## src/rtl/operand_fetch_pkg.sv

```systemverilog
// Shared CPU package: register file geometry used by operand fetch, the
// busy-bit scoreboard and the register file itself.
//   CPU_DATA_W   : operand/register width
//   CPU_ADDR_W   : register address width
//   CPU_NUM_REGS : architectural register count (r0 hardwired to zero)
package operand_fetch_pkg;

  localparam int CPU_DATA_W   = 36;
  localparam int CPU_ADDR_W   = 5;
  localparam int CPU_NUM_REGS = 32;

  typedef logic [CPU_ADDR_W-1:0] reg_addr_t;

  // One-hot register mask; r0 never appears so its busy bit stays clear.
  function automatic logic [CPU_NUM_REGS-1:0] reg_onehot(input logic en,
                                                         input reg_addr_t addr);
    logic [CPU_NUM_REGS-1:0] m;
    m = '0;
    if (en && (addr != '0)) m[addr] = 1'b1;
    return m;
  endfunction

endpackage

```

## src/rtl/operand_scoreboard.sv

```systemverilog
// Busy-bit scoreboard: one bit per architectural register, set when an
// instruction that writes the register issues, cleared on its writeback.
// Ports:
//   clk, rst                 : clock, synchronous active-high reset
//   set_en, set_addr         : mark a destination busy
//   clr_en, clr_addr         : writeback clears a register
//   q1_addr/q2_addr/qd_addr  : source 1, source 2, destination queries
//   q1_busy/q2_busy/qd_busy  : current busy state for each query
module operand_scoreboard
  import operand_fetch_pkg::*;
(
  input  logic      clk,
  input  logic      rst,
  input  logic      set_en,
  input  reg_addr_t set_addr,
  input  logic      clr_en,
  input  reg_addr_t clr_addr,
  input  reg_addr_t q1_addr,
  input  reg_addr_t q2_addr,
  input  reg_addr_t qd_addr,
  output logic      q1_busy,
  output logic      q2_busy,
  output logic      qd_busy
);

  logic [CPU_NUM_REGS-1:0] busy;
  logic [CPU_NUM_REGS-1:0] set_mask;
  logic [CPU_NUM_REGS-1:0] clr_mask;

  assign set_mask = reg_onehot(set_en, set_addr);
  assign clr_mask = reg_onehot(clr_en, clr_addr);

  // Set is applied after clear so a same-cycle set/clear leaves the bit set.
  always_ff @(posedge clk) begin
    if (rst) busy <= '0;
    else     busy <= (busy & ~clr_mask) | set_mask;
  end

  assign q1_busy = busy[q1_addr];
  assign q2_busy = busy[q2_addr];
  assign qd_busy = busy[qd_addr];

endmodule

```

## src/rtl/operand_fetch.sv

```systemverilog
// Operand fetch stage: reads the register file, checks the scoreboard for
// RAW/WAW hazards, forwards same-cycle writeback data, and presents a held
// operand bundle to execute with a valid/ready handshake (latency 1).
// Ports:
//   clk, rst                          : clock, synchronous active-high reset
//   dec_valid/dec_ready               : issue handshake from decode
//   dec_rs1/dec_rs2/dec_rd/dec_wen    : decoded register fields
//   rf_read1_addr/rf_read2_addr       : register file read addresses
//   rf_read1/rf_read2                 : read data, one cycle after address
//   rf_write_enable/addr/data         : register file write port
//   wb_valid/wb_addr/wb_data          : writeback from execute
//   ex_valid/ex_ready                 : handshake to execute
//   ex_op1/ex_op2/ex_rd/ex_wen        : operand bundle
module operand_fetch
  import operand_fetch_pkg::*;
#(
  parameter int DATA_W = CPU_DATA_W,
  parameter int ADDR_W = CPU_ADDR_W
) (
  input  logic              clk,
  input  logic              rst,
  input  logic              dec_valid,
  output logic              dec_ready,
  input  logic [ADDR_W-1:0] dec_rs1,
  input  logic [ADDR_W-1:0] dec_rs2,
  input  logic [ADDR_W-1:0] dec_rd,
  input  logic              dec_wen,
  output logic [ADDR_W-1:0] rf_read1_addr,
  output logic [ADDR_W-1:0] rf_read2_addr,
  input  logic [DATA_W-1:0] rf_read1,
  input  logic [DATA_W-1:0] rf_read2,
  output logic              rf_write_enable,
  output logic [ADDR_W-1:0] rf_write_addr,
  output logic [DATA_W-1:0] rf_write_data,
  input  logic              wb_valid,
  input  logic [ADDR_W-1:0] wb_addr,
  input  logic [DATA_W-1:0] wb_data,
  output logic              ex_valid,
  input  logic              ex_ready,
  output logic [DATA_W-1:0] ex_op1,
  output logic [DATA_W-1:0] ex_op2,
  output logic [ADDR_W-1:0] ex_rd,
  output logic              ex_wen
);

  logic busy1, busy2, busyd;
  logic wb_hit1, wb_hit2;
  logic fwd1, fwd2;
  logic hazard, issue;

  // Capture/hold state. live*_q marks the first cycle after issue, when the
  // operand still comes straight from the register file read port; after
  // that cycle it is frozen in op*_q so later reads cannot disturb it.
  logic              valid_q;
  logic              live1_q, live2_q;
  logic [DATA_W-1:0] op1_q, op2_q;
  logic [ADDR_W-1:0] rd_q;
  logic              wen_q;

  assign rf_read1_addr   = dec_rs1;
  assign rf_read2_addr   = dec_rs2;
  assign rf_write_enable = wb_valid && (wb_addr != '0);
  assign rf_write_addr   = wb_addr;
  assign rf_write_data   = wb_data;

  operand_scoreboard u_sb (
    .clk      (clk),
    .rst      (rst),
    .set_en   (issue && dec_wen),
    .set_addr (dec_rd),
    .clr_en   (wb_valid),
    .clr_addr (wb_addr),
    .q1_addr  (dec_rs1),
    .q2_addr  (dec_rs2),
    .qd_addr  (dec_rd),
    .q1_busy  (busy1),
    .q2_busy  (busy2),
    .qd_busy  (busyd)
  );

  assign wb_hit1 = wb_valid && (wb_addr == dec_rs1);
  assign wb_hit2 = wb_valid && (wb_addr == dec_rs2);
  // r0 never forwards: its operand is always zero.
  assign fwd1    = wb_hit1 && (wb_addr != '0);
  assign fwd2    = wb_hit2 && (wb_addr != '0);

  // A busy source is fine when its result is arriving this very cycle.
  assign hazard  = (busy1 && !wb_hit1) || (busy2 && !wb_hit2) || (dec_wen && busyd);

  assign dec_ready = !rst && !hazard && (!valid_q || ex_ready);
  assign issue     = dec_valid && dec_ready;

  always_ff @(posedge clk) begin
    if (rst) begin
      valid_q <= 1'b0;
      live1_q <= 1'b0;
      live2_q <= 1'b0;
      op1_q   <= '0;
      op2_q   <= '0;
      rd_q    <= '0;
      wen_q   <= 1'b0;
    end else if (issue) begin
      valid_q <= 1'b1;
      live1_q <= !fwd1 && (dec_rs1 != '0);
      live2_q <= !fwd2 && (dec_rs2 != '0);
      op1_q   <= fwd1 ? wb_data : '0;
      op2_q   <= fwd2 ? wb_data : '0;
      rd_q    <= dec_rd;
      wen_q   <= dec_wen;
    end else begin
      if (ex_ready) valid_q <= 1'b0;
      if (live1_q) begin
        op1_q   <= rf_read1;
        live1_q <= 1'b0;
      end
      if (live2_q) begin
        op2_q   <= rf_read2;
        live2_q <= 1'b0;
      end
    end
  end

  assign ex_valid = valid_q;
  assign ex_op1   = live1_q ? rf_read1 : op1_q;
  assign ex_op2   = live2_q ? rf_read2 : op2_q;
  assign ex_rd    = rd_q;
  assign ex_wen   = wen_q;

endmodule

```

## config.mk

```make
export PLATFORM = asap7
export DESIGN_NAME = operand_fetch
export DESIGN_NICKNAME = d
export VERILOG_FILES = /design/src/rtl/operand_fetch_pkg.sv /design/src/rtl/operand_scoreboard.sv /design/src/rtl/operand_fetch.sv
export SDC_FILE = /design/constraint.sdc
export NUM_CORES = 1
export LEC_CHECK = 0
export BUFFER_PORTS_ARGS = -buffer_cell BUFx3_ASAP7_75t_R
export CAP_MARGIN = 10
export CORE_MARGIN = 1.5
export CORE_UTILIZATION = 50
export CORNER = TC
export CTS_CLUSTER_DIAMETER = 25
export DETAILED_ROUTE_END_ITERATION = 16
export HOLD_SLACK_MARGIN = 15.0
export PLACE_DENSITY = 0.74
export SLEW_MARGIN = 10
export SYNTH_ARGS = -nofsm -noshare
export SYNTH_HDL_FRONTEND = slang
export SYNTH_SLANG_ARGS = --single-unit
```

## constraint.sdc

```tcl
# times in ps, capacitances in fF
create_clock -name clk -period 850 [get_ports clk]
set_input_delay 0 -clock clk [delete_from_list [all_inputs] [get_ports clk]]
set_output_delay 0 -clock clk [all_outputs]
set_load 1 [all_outputs]
```

Word level (Yosys, flattened, before mapping)
Index checks and enable logic that the tools add are counted.
{ "word_totals": {"in_bits": 134, "register_bits": 113, "output_inout_bits": 132} }
{ "op_classes": {"n_reduce_logical": 33, "bitwise": 4, "n_eq_ne": 2, "mux": 20, "order_cmp": 6} }
{ "ops": {"columns": ["cell", "count"], "rows": [
  ["$mux W36", 6],
  ["$mux W32", 2],
  ["$and A32 B32 Y32", 1],
  ["$not A32 Y32", 1],
  ["$or A32 B32 Y32", 1],
  ["$lt A5 B6 Y1 const B", 4],
  ["$reduce_bool A5 Y1", 4],
  ["$logic_and A1 B1 Y1", 17],
  ["$bmux W1 S5", 3],
  ["$demux W1 S5", 2],
  ["$eq A5 B5 Y1", 2],
  ["$ge A5 B1 Y1 const B", 2],
  ["$logic_not A1 Y1", 7],
  ["$mux W1", 7],
  ["$logic_or A1 B1 Y1", 3],
  ["$reduce_bool A2 Y1", 1],
  ["$reduce_or A2 Y1", 1],
  ["$not A1 Y1", 1]
]} }

Logic depth before layout (Yosys ltp)
Gate-level depths: netlist of run 1.
{ "depth": {"word_depth": 14, "depth_mapped": 12, "mapped_depth_nobuf": 8} }

Hierarchy
Synthesis of run 1 repeated with hierarchy kept, for this count alone.
{ "unflattened": {"hier_cells": 974, "area_unflattened_um2": 111.712} }
{ "modules_own_cells": {"columns": ["module", "n_inst", "cells_per_inst", "area_per_inst_um2", "seq_area_each_um2"], "rows": [
  ["operand_fetch", 1, 613, 72.477, 23.620],
  ["operand_scoreboard", 1, 361, 39.235, 9.040]
]} }

Least setup slack after synthesis of run 1
OpenSTA, ideal clock, no wires.
{ "synth_timing": {"kind": "reg2reg", "start": "register u_sb.busy[3]", "end": "register op2_q[10]", "arrival_ps": 368.6, "slack_ps": 460.0, "n_path_buf": 2, "period_less_slack_ps": 390.0, "path_stages_with_launch": 11, "setup_time_ps": 21.3, "path_cell_list": "DFFHQNx1 -> NAND2x1 -> OA211x2 -> AO32x1 -> OR5x1 -> OA31x2 -> OR4x1 -> BUFx3 -> BUFx2 -> OR5x1 -> OAI21x1"} }
{ "synth_via": {"elab_chain_cells": 10, "word_cells_on_any_way": 16, "cone_classes": "mux (7); reduce/logical (9)"} }
{ "synth_rtl": {"columns": ["item", "line", "rtl"], "rows": [
  ["start: declaration", "operand_scoreboard.sv:26", "logic [CPU_NUM_REGS-1:0] busy;"],
  ["start signal: assignment", "operand_scoreboard.sv:36", "else busy <= (busy & ~clr_mask) | set_mask;"],
  ["$bmux W1 S5, on equally long branches", "operand_scoreboard.sv:39, operand_scoreboard.sv:40", null],
  ["$mux W1, on equally long branches", "operand_scoreboard.sv:39, operand_scoreboard.sv:40", null],
  ["$logic_and A1 B1 Y1", "operand_fetch.sv:88", "assign hazard = (busy1 && !wb_hit1) || (busy2 && !wb_hit2) || (dec_wen && busyd);"],
  ["$logic_or A1 B1 Y1", "operand_fetch.sv:88", null],
  ["$logic_or A1 B1 Y1 (*)", "operand_fetch.sv:88", null],
  ["$logic_not A1 Y1 (*)", "operand_fetch.sv:90", "assign dec_ready = !rst && !hazard && (!valid_q || ex_ready);"],
  ["$logic_and A1 B1 Y1 (*) (2 in series)", "operand_fetch.sv:90", null],
  ["$logic_and A1 B1 Y1 (*)", "operand_fetch.sv:91", "assign issue = dec_valid && dec_ready;"],
  ["$mux W36 (*)", "operand_fetch.sv:102", "end else if (issue) begin"],
  ["end signal: assignment", "operand_fetch.sv:107", "op2_q <= fwd2 ? wb_data : '0;"],
  ["end signal: assignment", "operand_fetch.sv:117", "op2_q <= rf_read2;"],
  ["end: declaration", "operand_fetch.sv:56", "logic [DATA_W-1:0] op1_q, op2_q;"]
]} }
Mark *: on every way between the ends. The rest lies on a longest branch, timed or not. The select of a mux whose other input is x is not followed.
A chain may end at the register's enable or synchronous reset.

Worst setup path after layout of run 1
{ "layout_timing": {"start": "register u_sb.busy[6]", "end": "register u_sb.busy[3]"} }
{ "layout_via": {"elab_chain_cells": 13, "word_cells_on_any_way": 19, "cone_classes": "mux (7); bitwise (1); reduce/logical (11)"} }
{ "layout_rtl": {"columns": ["item", "line", "rtl"], "rows": [
  ["$bmux W1 S5, on equally long branches", "operand_scoreboard.sv:39, operand_scoreboard.sv:40", null],
  ["$mux W1, on equally long branches", "operand_scoreboard.sv:39, operand_scoreboard.sv:40", null],
  ["$logic_and A1 B1 Y1", "operand_fetch.sv:88", null],
  ["$logic_or A1 B1 Y1", "operand_fetch.sv:88", null],
  ["$logic_or A1 B1 Y1 (*)", "operand_fetch.sv:88", null],
  ["$logic_not A1 Y1 (*)", "operand_fetch.sv:90", null],
  ["$logic_and A1 B1 Y1 (*) (2 in series)", "operand_fetch.sv:90", null],
  ["$logic_and A1 B1 Y1 (*)", "operand_fetch.sv:91", null],
  ["$logic_and A1 B1 Y1 (*)", "operand_fetch.sv:69", ".set_en (issue && dec_wen),"],
  ["$logic_and A1 B1 Y1 (*)", "operand_fetch_pkg.sv:19", "if (en && (addr != '0)) m[addr] = 1'b1;"],
  ["$mux W32 (*)", "operand_fetch_pkg.sv:19", null],
  ["$or A32 B32 Y32 (*)", "operand_scoreboard.sv:36", null]
]} }
Marked as above.

==> impl_results.md, run 1 <==
- Worst Tran Pin Value: 250.0 ps
- Sequential-to-total area share from yosys stat: 28.60%
- Syn Inst Count: 995
- Simple-Gate Fraction of Synth Area: 27.48%
- Cell Area, Synth: 114.2 um^2
- Pin count of the biggest net entering global routing: 84
- H-tree depth: 3
- Worst-Skew Late Latency: 71 ps
- Outcome: complete, no violations
- Area grow syn2layout: 46.18%
- Starting Density: about half
- Die H: 18.11 um
- Vias per std cell: 7.303
- Tcrit/Tclk final: 64.39%
- Post-CTS Setup Inserts: 0
- IO Count: around 270
- Chip width: 18.11 um
- Placed cell count: 1,230
- Final setup TNS: 0 ps
- Commonest non-fill, non-tap cell in the layout: BUFx2
- Fin. Hold Viols: 0
- Crit path kind: reg -> reg
- Final Worst Setup Slack: between 300 and 400 ps
- WP data required: 909 ps
- FMAX: about 1800 MHz
- Final setup viols: 0
- DP HPWL: 2.368 mm
- Relative max-transition margin: 21.88%
- Vias in the first global route: 10,030
- Clk_skew: ~5.7 ps
- Reg2Reg Depth: 10
- PwrDens: 2332 nW/um^2
- Die Footprint: 328.0 um^2
- Avg WL per Cell: 2.372 um
- Layout cell share with drive strength beyond 1: between 50 and 60%
- R2R Path End: u_sb.busy[3]
- # port buffers: 265
- Grt ovf: 0
- Core area: 223.7 um^2
- # nets final: roughly 1,700
- CTS buffer count: 9
- XOR/XNOR Fraction of Synth Area: less than 1%
- Vias post-DR: approximately 12,000
- Yosys reg bits: 112
- Adder-cell share of the synthesized area: 0%
- Post-synthesis compound-gate area fraction: 30.25%
- CTS Buffer Depth: 2
- Crit. Startpoint: u_sb.busy[6]
- Period minus WS final: approximately 550 ps
- R2R Setup Slk: 303 ps
- Routability cong.: just under 0.6
- ANT nets after route: 0
- Slew Viols, Final: 0
- CTS root buffer: BUFx4
- Synth warn: 1
- Clk slew on worst S/H paths: 36 ps
- Layout Cells excl Fill: 1,711
- Unique masters post-synth: 34
- CTS resizes: 0
- DR iter-0 viols: 254
- Startpoint of the worst hold path: wb_data[5]
- Critical R2R Launch: u_sb.busy[6]
- Total Wirelength: 4.059 mm
- Wire length of the first global-routing pass: approximately 5.3 mm
- Worst hold-check path type: in -> reg
- Critical Path End Type: flop
- CP max FO: 83
- Largest family of logic cells by synthesized area: compound AO/OA/AOI/OAI gates
- Pre-CTS setup slack: 357.2 ps
- Min Hold Slack: 15.78 ps
- Most frequent cells in the layout: BUFx2, BUFx3, NAND2x1
- CP startpoint kind: flop
- CTS tree: built
- Hold-critical path endpoint: op2_q[5]
- Max-Cap Viols: 0
- VDD IR max: 1056 uV
- Antenna cell count: 0
- Hold Path Depth: 7
- Tot GR Track Use: 12.47%
- 1st-pass router iterations: 4
- Row count: 55
- Sink Count: between 100 and 150
- Arr. time, crit path: just over 600 ps
- Pleak: 175.7 nW
- Syn_nets: 1,129
- Unrepaired setup endpoints after global routing: no
- Drc violations: 0
- Avg Cell Area, Syn: 0.1147 um^2
metal layers:
metal | GRT usage [%] | vias up | routed length [um] | share of wire (%)
M7 | 0 | - | 0 | 0
M6 | 0 | 0 | 0 | 0
M5 | 4.578 | 0 | 218 | 5.4
M4 | 3.313 | 185 | 536 | 13
M3 | 24.64 | 1144 | 2036 | 50
M2 | 28.28 | 6521 | 1267 | 31
M1 | - | 4645 | - | -
metrics by stage:
stage	util [%]	cell area [um^2]	power, mW
global placement	58.27	130.4	0.2641
detailed placement	58.27	130.4	0.2643
CTS	67.59	151.2	0.3707
finish	74.60	166.9	0.3893
floorplan	-	114.2	0.2327
global route	74.60	166.9	0.3969
worst max-delay path by stage:
stage | end | slack, ps | cells after the start
6_report | u_sb.busy[3] | 303 | 10
3_5_place_dp | u_sb.busy[11] | 357 | 9
4_1_cts | u_sb.busy[27] | 346 | 9
3_3_place_gp | u_sb.busy[31] | 360 | 9
2_1_floorplan | op2_q[10] | 460 | 10
5_1_grt | u_sb.busy[3] | 295 | 10
report_power, final:
group | leakage (nW) | total [mW] | switching [mW] | internal, mW
clock | 2.75 | 0.0999 | 0.0619 | 0.0380
sequential | 24.6 | 0.163 | 0.00190 | 0.161
combinational | 148 | 0.126 | 0.0626 | 0.0637
Yosys cell counts:
cell / number / share of area, %
INVx2: 1 / 0.051
BUFx3: 15 / 1.1
AO221x1: 2 / 0.26
INVx1: 86 / 3.3
AOI21x1: 3 / 0.31
AO21x1: 68 / 5.2
BUFx4f: 1 / 0.10
OA22x2: 2 / 0.26
OR5x1: 40 / 4.1
OAI22x1: 22 / 2.8
NOR2x1: 12 / 0.92
NAND3x1: 1 / 0.14
AO222x2: 1 / 0.15
OR3x1: 43 / 3.3
NAND2x1: 144 / 11
OA221x2: 1 / 0.20
XOR2x2: 1 / 0.14
OAI21x1: 119 / 12
AO32x1: 3 / 0.31
XNOR2x2: 4 / 0.56
NOR3x1: 1 / 0.14
AND3x1: 58 / 4.4
AND2x2: 16 / 1.2
AO22x1: 1 / 0.11
OR2x2: 2 / 0.15
OA31x2: 1 / 0.19
OA211x2: 75 / 7.7
NOR2x2: 1 / 0.13
OR4x1: 6 / 0.54
BUFx2: 131 / 8.4
OA21x2: 7 / 0.63
AND4x1: 12 / 1.1
DFFHQNx1: 112 / 29
AND5x1: 3 / 0.31
worst max-delay path, cell delays in order, from the launching register on:
cell and delay [ps]:
DFFHQNx1 74, NAND2x1 13, OA211x2 37, OR4x1 37, OA211x2 36, OA22x2 27, AO32x2 41, BUFx3 56
OR4x1 109, OAI22x1 25, BUFx2 27
layout make-up:
cell class,count,area [um^2]
Clock buffer,11,1.473
Clock inverter,5,1.166
Fill cell,1018,56.83
Inverter,87,3.907
Multi-Input combinational cell,649,66.73
Sequential cell,112,32.66
Tap cell,110,3.208
Timing Repair Buffer,737,57.75
cells by family (layout without fill, tap and decap cells):
family	count (synthesis)	in the layout
buffers and inverters	234	840
AOI/OAI and AO/OA	305	305
and+or+nand+nor	339	339
xor gates and xnor gates	5	5
DFF	112	112
state kept, by name, summed over array words and instances, names as in the netlist:
name,flops
op1_q,36
op2_q,36
ex_valid,1
ex_rd,5
live2_q,1
live1_q,1
ex_wen,1
u_sb.busy,31
what timing repair did:
action | 4_1_cts | 5_1_grt
setup endpoints to repair | 0 | 0
endpoints found under the hold margin | 112 | 112
hold buffers | 250 | 215
Power figures use the tool's default switching activity.
==> run 2: changes to the inputs <==
- ABC_AREA: unset -> 1
- PLACE_DENSITY: 0.74 -> 0.73
- clock period: 850 -> 522 ps (I/O delays scaled with it)
==> run 2 against run 1 <==
Against the previous run: routed wire length is 2.4% higher; core utilization shrank 1.0 points; cell count is 5.6% higher; synthesized cell count increased by 6.9%; critical path type unchanged; critical endpoint is now u_sb.busy[15].
==> impl_results.md, run 2 <==
- Crit path kind: reg -> reg
- M3 Track Usage GR: 24.36% (-0.28 points)
- Startpoint of the worst hold path: wb_valid
- Worst-Skew Late Latency: 70 ps (about the same)
- Clk_skew: 7.247 ps (+1.507 ps)
- Hold-critical path endpoint: u_sb.busy[3]
- Routability cong.: 0.5600 (-6.0%)
- Clk slew on worst S/H paths: 34 ps (-2 ps)
- VDD IR max: 1959 uV (+85%)
- Slew Viols, Final: 0 (unchanged)
- Reg area: 32.69 um^2 (about the same)
- Vias per std cell: 6.773 (-7.3%)
- Die Footprint: 350.3 um^2 (+6.8%)
- Synth area leaders: DFFHQNx1, NAND2x1, AOI21x1
- Most frequent cells after synthesis: NAND2x1, AOI21x1, DFFHQNx1
- Delay-heaviest family, CP: simple AND/OR/NAND/NOR gates
- CTS buffer count: 9 (unchanged)
- # nets final: 1,821 (+5.3%)
- Tcrit/Tclk final: 86.39% (+22 points)
- Antenna cell count: 0 (unchanged)
- R2R Setup Slk: 71 ps (-232 ps)
- IO Count: 266 (unchanged)
- CTS resizes: 0 (unchanged)
- R2R Path End: u_sb.busy[15]
- Final setup TNS: 0 ps (unchanged)
- Sink Count: 112 (unchanged)
- Unique masters post-synth: 25 (-26%)
- FMAX: 2218 MHz (+21%)
- Reg2Reg Depth: 14 (+4)
- Worst Tran Pin Value: 232.9 ps (-17.05 ps)
- Synth warn: 1 (unchanged)
- Vias in the first global route: 10,240 (+2.1%)
- Tot GR Track Use: 11.95% (-0.52 points)
- M4 Usage GRT: 3.016% (-0.30 points)
- WP data required: 592 ps (-317 ps)
- Slowest stage delay, CP: 72 ps (-38 ps)
- Wire length of the first global-routing pass: 5.356 mm (+1.7%)
- Avg WL per Cell: 2.302 um (-2.9%)
- Syn_nets: 1,198 (+6.1%)
- H-tree depth: 3 (unchanged)
- Layout cell share with drive strength beyond 1: 52.07% (-2.2 points)
- Die H: 18.72 um (+3.3%)
- DP HPWL: 2.499 mm (+5.5%)
- Outcome: complete, no violations
- Starting Density: 51.25% (+0.21 points)
- CP max FO: 78 (-6.0%)
- Fin. Hold Viols: 0 (unchanged)
- Asr flop ratio synth: 0% (unchanged)
- GR Util M2: 26.36% (-1.9 points)
- Vias post-DR: 12,230 (-2.1%)
- Area of the multi-input gates: 76.81 um^2 (+15%)
- # port buffers: 265 (unchanged)
- Max-Cap Viols: 0 (unchanged)
- Arr. time, crit path: 521 ps (-86 ps)
- Core area: 241.0 um^2 (+7.7%)
- Final setup viols: 0 (unchanged)
- Critical Path End Type: flop
- Avg Cell Area, Syn: 0.1161 um^2 (+1.2%)
- Worst-path cell chain: INVx1 > NAND2x1 > AOI21x1 > OAI21x1 > NAND2x1 > NOR2x1 > NAND2x1 > AOI21x1 > NAND3x1 > NOR2x2 > BUFx10 > NAND3x1 > AOI21x1 > BUFx2
- Top Usage Layer GRT: M2
- Top-count cell post-synth: NAND2x1
- CP startpoint kind: flop
- Prevailing post-synth register cell: DFFHQNx1
- Critical R2R Launch: u_sb.busy[26]
- ANT nets after route: 0 (unchanged)
- Hold Path Depth: 5 (-2)
- Row count: 57 (+3.6%)
- Largest regs: op1_q: 36 flops, op2_q: 36 flops, u_sb.busy: 31 flops
- Pleak: 167.6 nW (-4.6%)
- Unrepaired setup endpoints after global routing: no
- CTS Buffer Depth: 2 (unchanged)
- Yosys reg bits: 112 (unchanged)
- Grt ovf: 0 (unchanged)
- CTS root buffer: BUFx4
- Period minus WS final: 451.0 ps (-96.32 ps)
- PwrDens: 4199 nW/um^2 (+80%)
- Most frequent cells in the layout: BUFx2, BUFx3, NAND2x1
- Top cell type's share of synthesized area: 26.44% (-2.2 points)
- Biggest area consumer among synthesized cells: DFFHQNx1
- Drc violations: 0 (unchanged)
- Sequential-to-total area share from yosys stat: 26.44% (-2.2 points)
- Critical path's slowest cell: DFFHQNx1
- Pin count of the biggest net entering global routing: 79 (-6.0%)
- Worst hold-check path type: in -> reg
- Area grow syn2layout: 43.54%
- DR iter-0 viols: 129 (-49%)
- Chip width: 18.72 um (+3.3%)
- Total Wirelength: 4.158 mm (+2.4%)
- 1st-pass router iterations: 4 (unchanged)
- Relative max-transition margin: 27.21% (+5.3 points)
- Worst path buffer plus inverter count: 3 (+1)
- Post-layout util: 73.56% (-1.0 points)
- Commonest non-fill, non-tap cell in the layout: BUFx2
- Fill count: 1,082 (+6.3%)
- Cell Area, Synth: 123.5 um^2 (+8.2%)
- CTS tree: built
- Syn Inst Count: 1,064 (+6.9%)
run 2: changes by cell type in the layout (fill, tap and decap cells not counted), sizes merged, moves of 31 or more:
| cell | change |
|---|---|
| AO21 | -38 |
| OA211 | -75 |
| NAND3 | +31 |
| NOR2 | +37 |
| AOI21 | +141 |
| NAND2 | +58 |
| OR5 | -40 |
| OR3 | -43 |
| OA21 | +79 |
run 2: worst reg2reg max path, stage delays in order (launching register included):
cell and delay, ps:
DFFHQNx1 72, INVx1 23, NAND2x1 13, AOI21x1 20
OAI21x1 13, NAND2x1 15, NOR2x1 13, NAND2x1 17
AOI21x1 14, NAND3x1 23, NOR2x2 40, BUFx10 50
NAND3x1 99, AOI21x1 14, BUFx2 28
run 2: report_power, final:
part           total, mW  internal [mW]  switching, mW  leakage [nW]
sequential         0.288          0.277         0.0113          25.1
clock              0.160         0.0663         0.0941          2.81
combinational      0.296          0.157          0.139           140
total              0.744          0.500          0.245           168
run 2: layer usage:
layer  part of all wire [%]  wire length, um  up-vias
M7                    0.072                3        -
M6                    0.024                1        2
M5                      6.1              252        2
M4                       11              464      195
M3                       50             2091      914
M2                       32             1345     6426
M1                        -                -     4693
run 2: final cells by class:
class	instances	share of cell area, %
Multi-Input combinational cell	739	43.33
Tap cell	114	1.875
Inverter	85	2.196
Sequential cell	112	18.44
Clock inverter	4	0.3701
Timing Repair Buffer	740	32.87
Clock buffer	12	0.9211
run 2: metrics by stage:
step / hold WS [ps] / setup WS (ps) / instance area (um^2) / std cells / power (mW)
final: 17.49 / 71.05 / 177.3 / 1806 / 0.7443
after global routing: 15.13 / 68.92 / 177.3 / 1806 / 0.7611
after CTS: -47.37 / 110.1 / 163.4 / 1615 / 0.7111
after detailed placement: 29.38 / 115.5 / 141.2 / 1327 / 0.5184
after global placement: 29.00 / 118.5 / 141.2 / 1327 / 0.5172
after floorplan: 9.007 / 206.6 / 123.5 / 1064 / 0.4408
run 2: what timing repair did:
| action | in CTS | in global routing |
|---|---|---|
| setup buffers | 0 | 0 |
| endpoints found under the hold margin | 112 | 112 |
| hold buffers | 272 | 191 |
run 2: worst max path at each step:
stage	slack (ps)	startpoint	cells after the start	endpoint
after floorplan	207	u_sb.busy[2]	13	op2_q[28]
after global placement	118	dec_rd[0]	14	u_sb.busy[13]
after detailed placement	116	dec_rd[0]	14	op1_q[30]
after CTS	110	u_sb.busy[21]	14	op1_q[11]
after global routing	69	u_sb.busy[21]	15	op2_q[19]
final	71	u_sb.busy[26]	14	u_sb.busy[15]
run 2: kinds of logic after synthesis:
family	Yosys count	synth area share, %
xor+xnor	10	1.299
flops	112	26.44
compound gates	369	33.22
simple gates	360	27.67
buf+inv	213	11.37
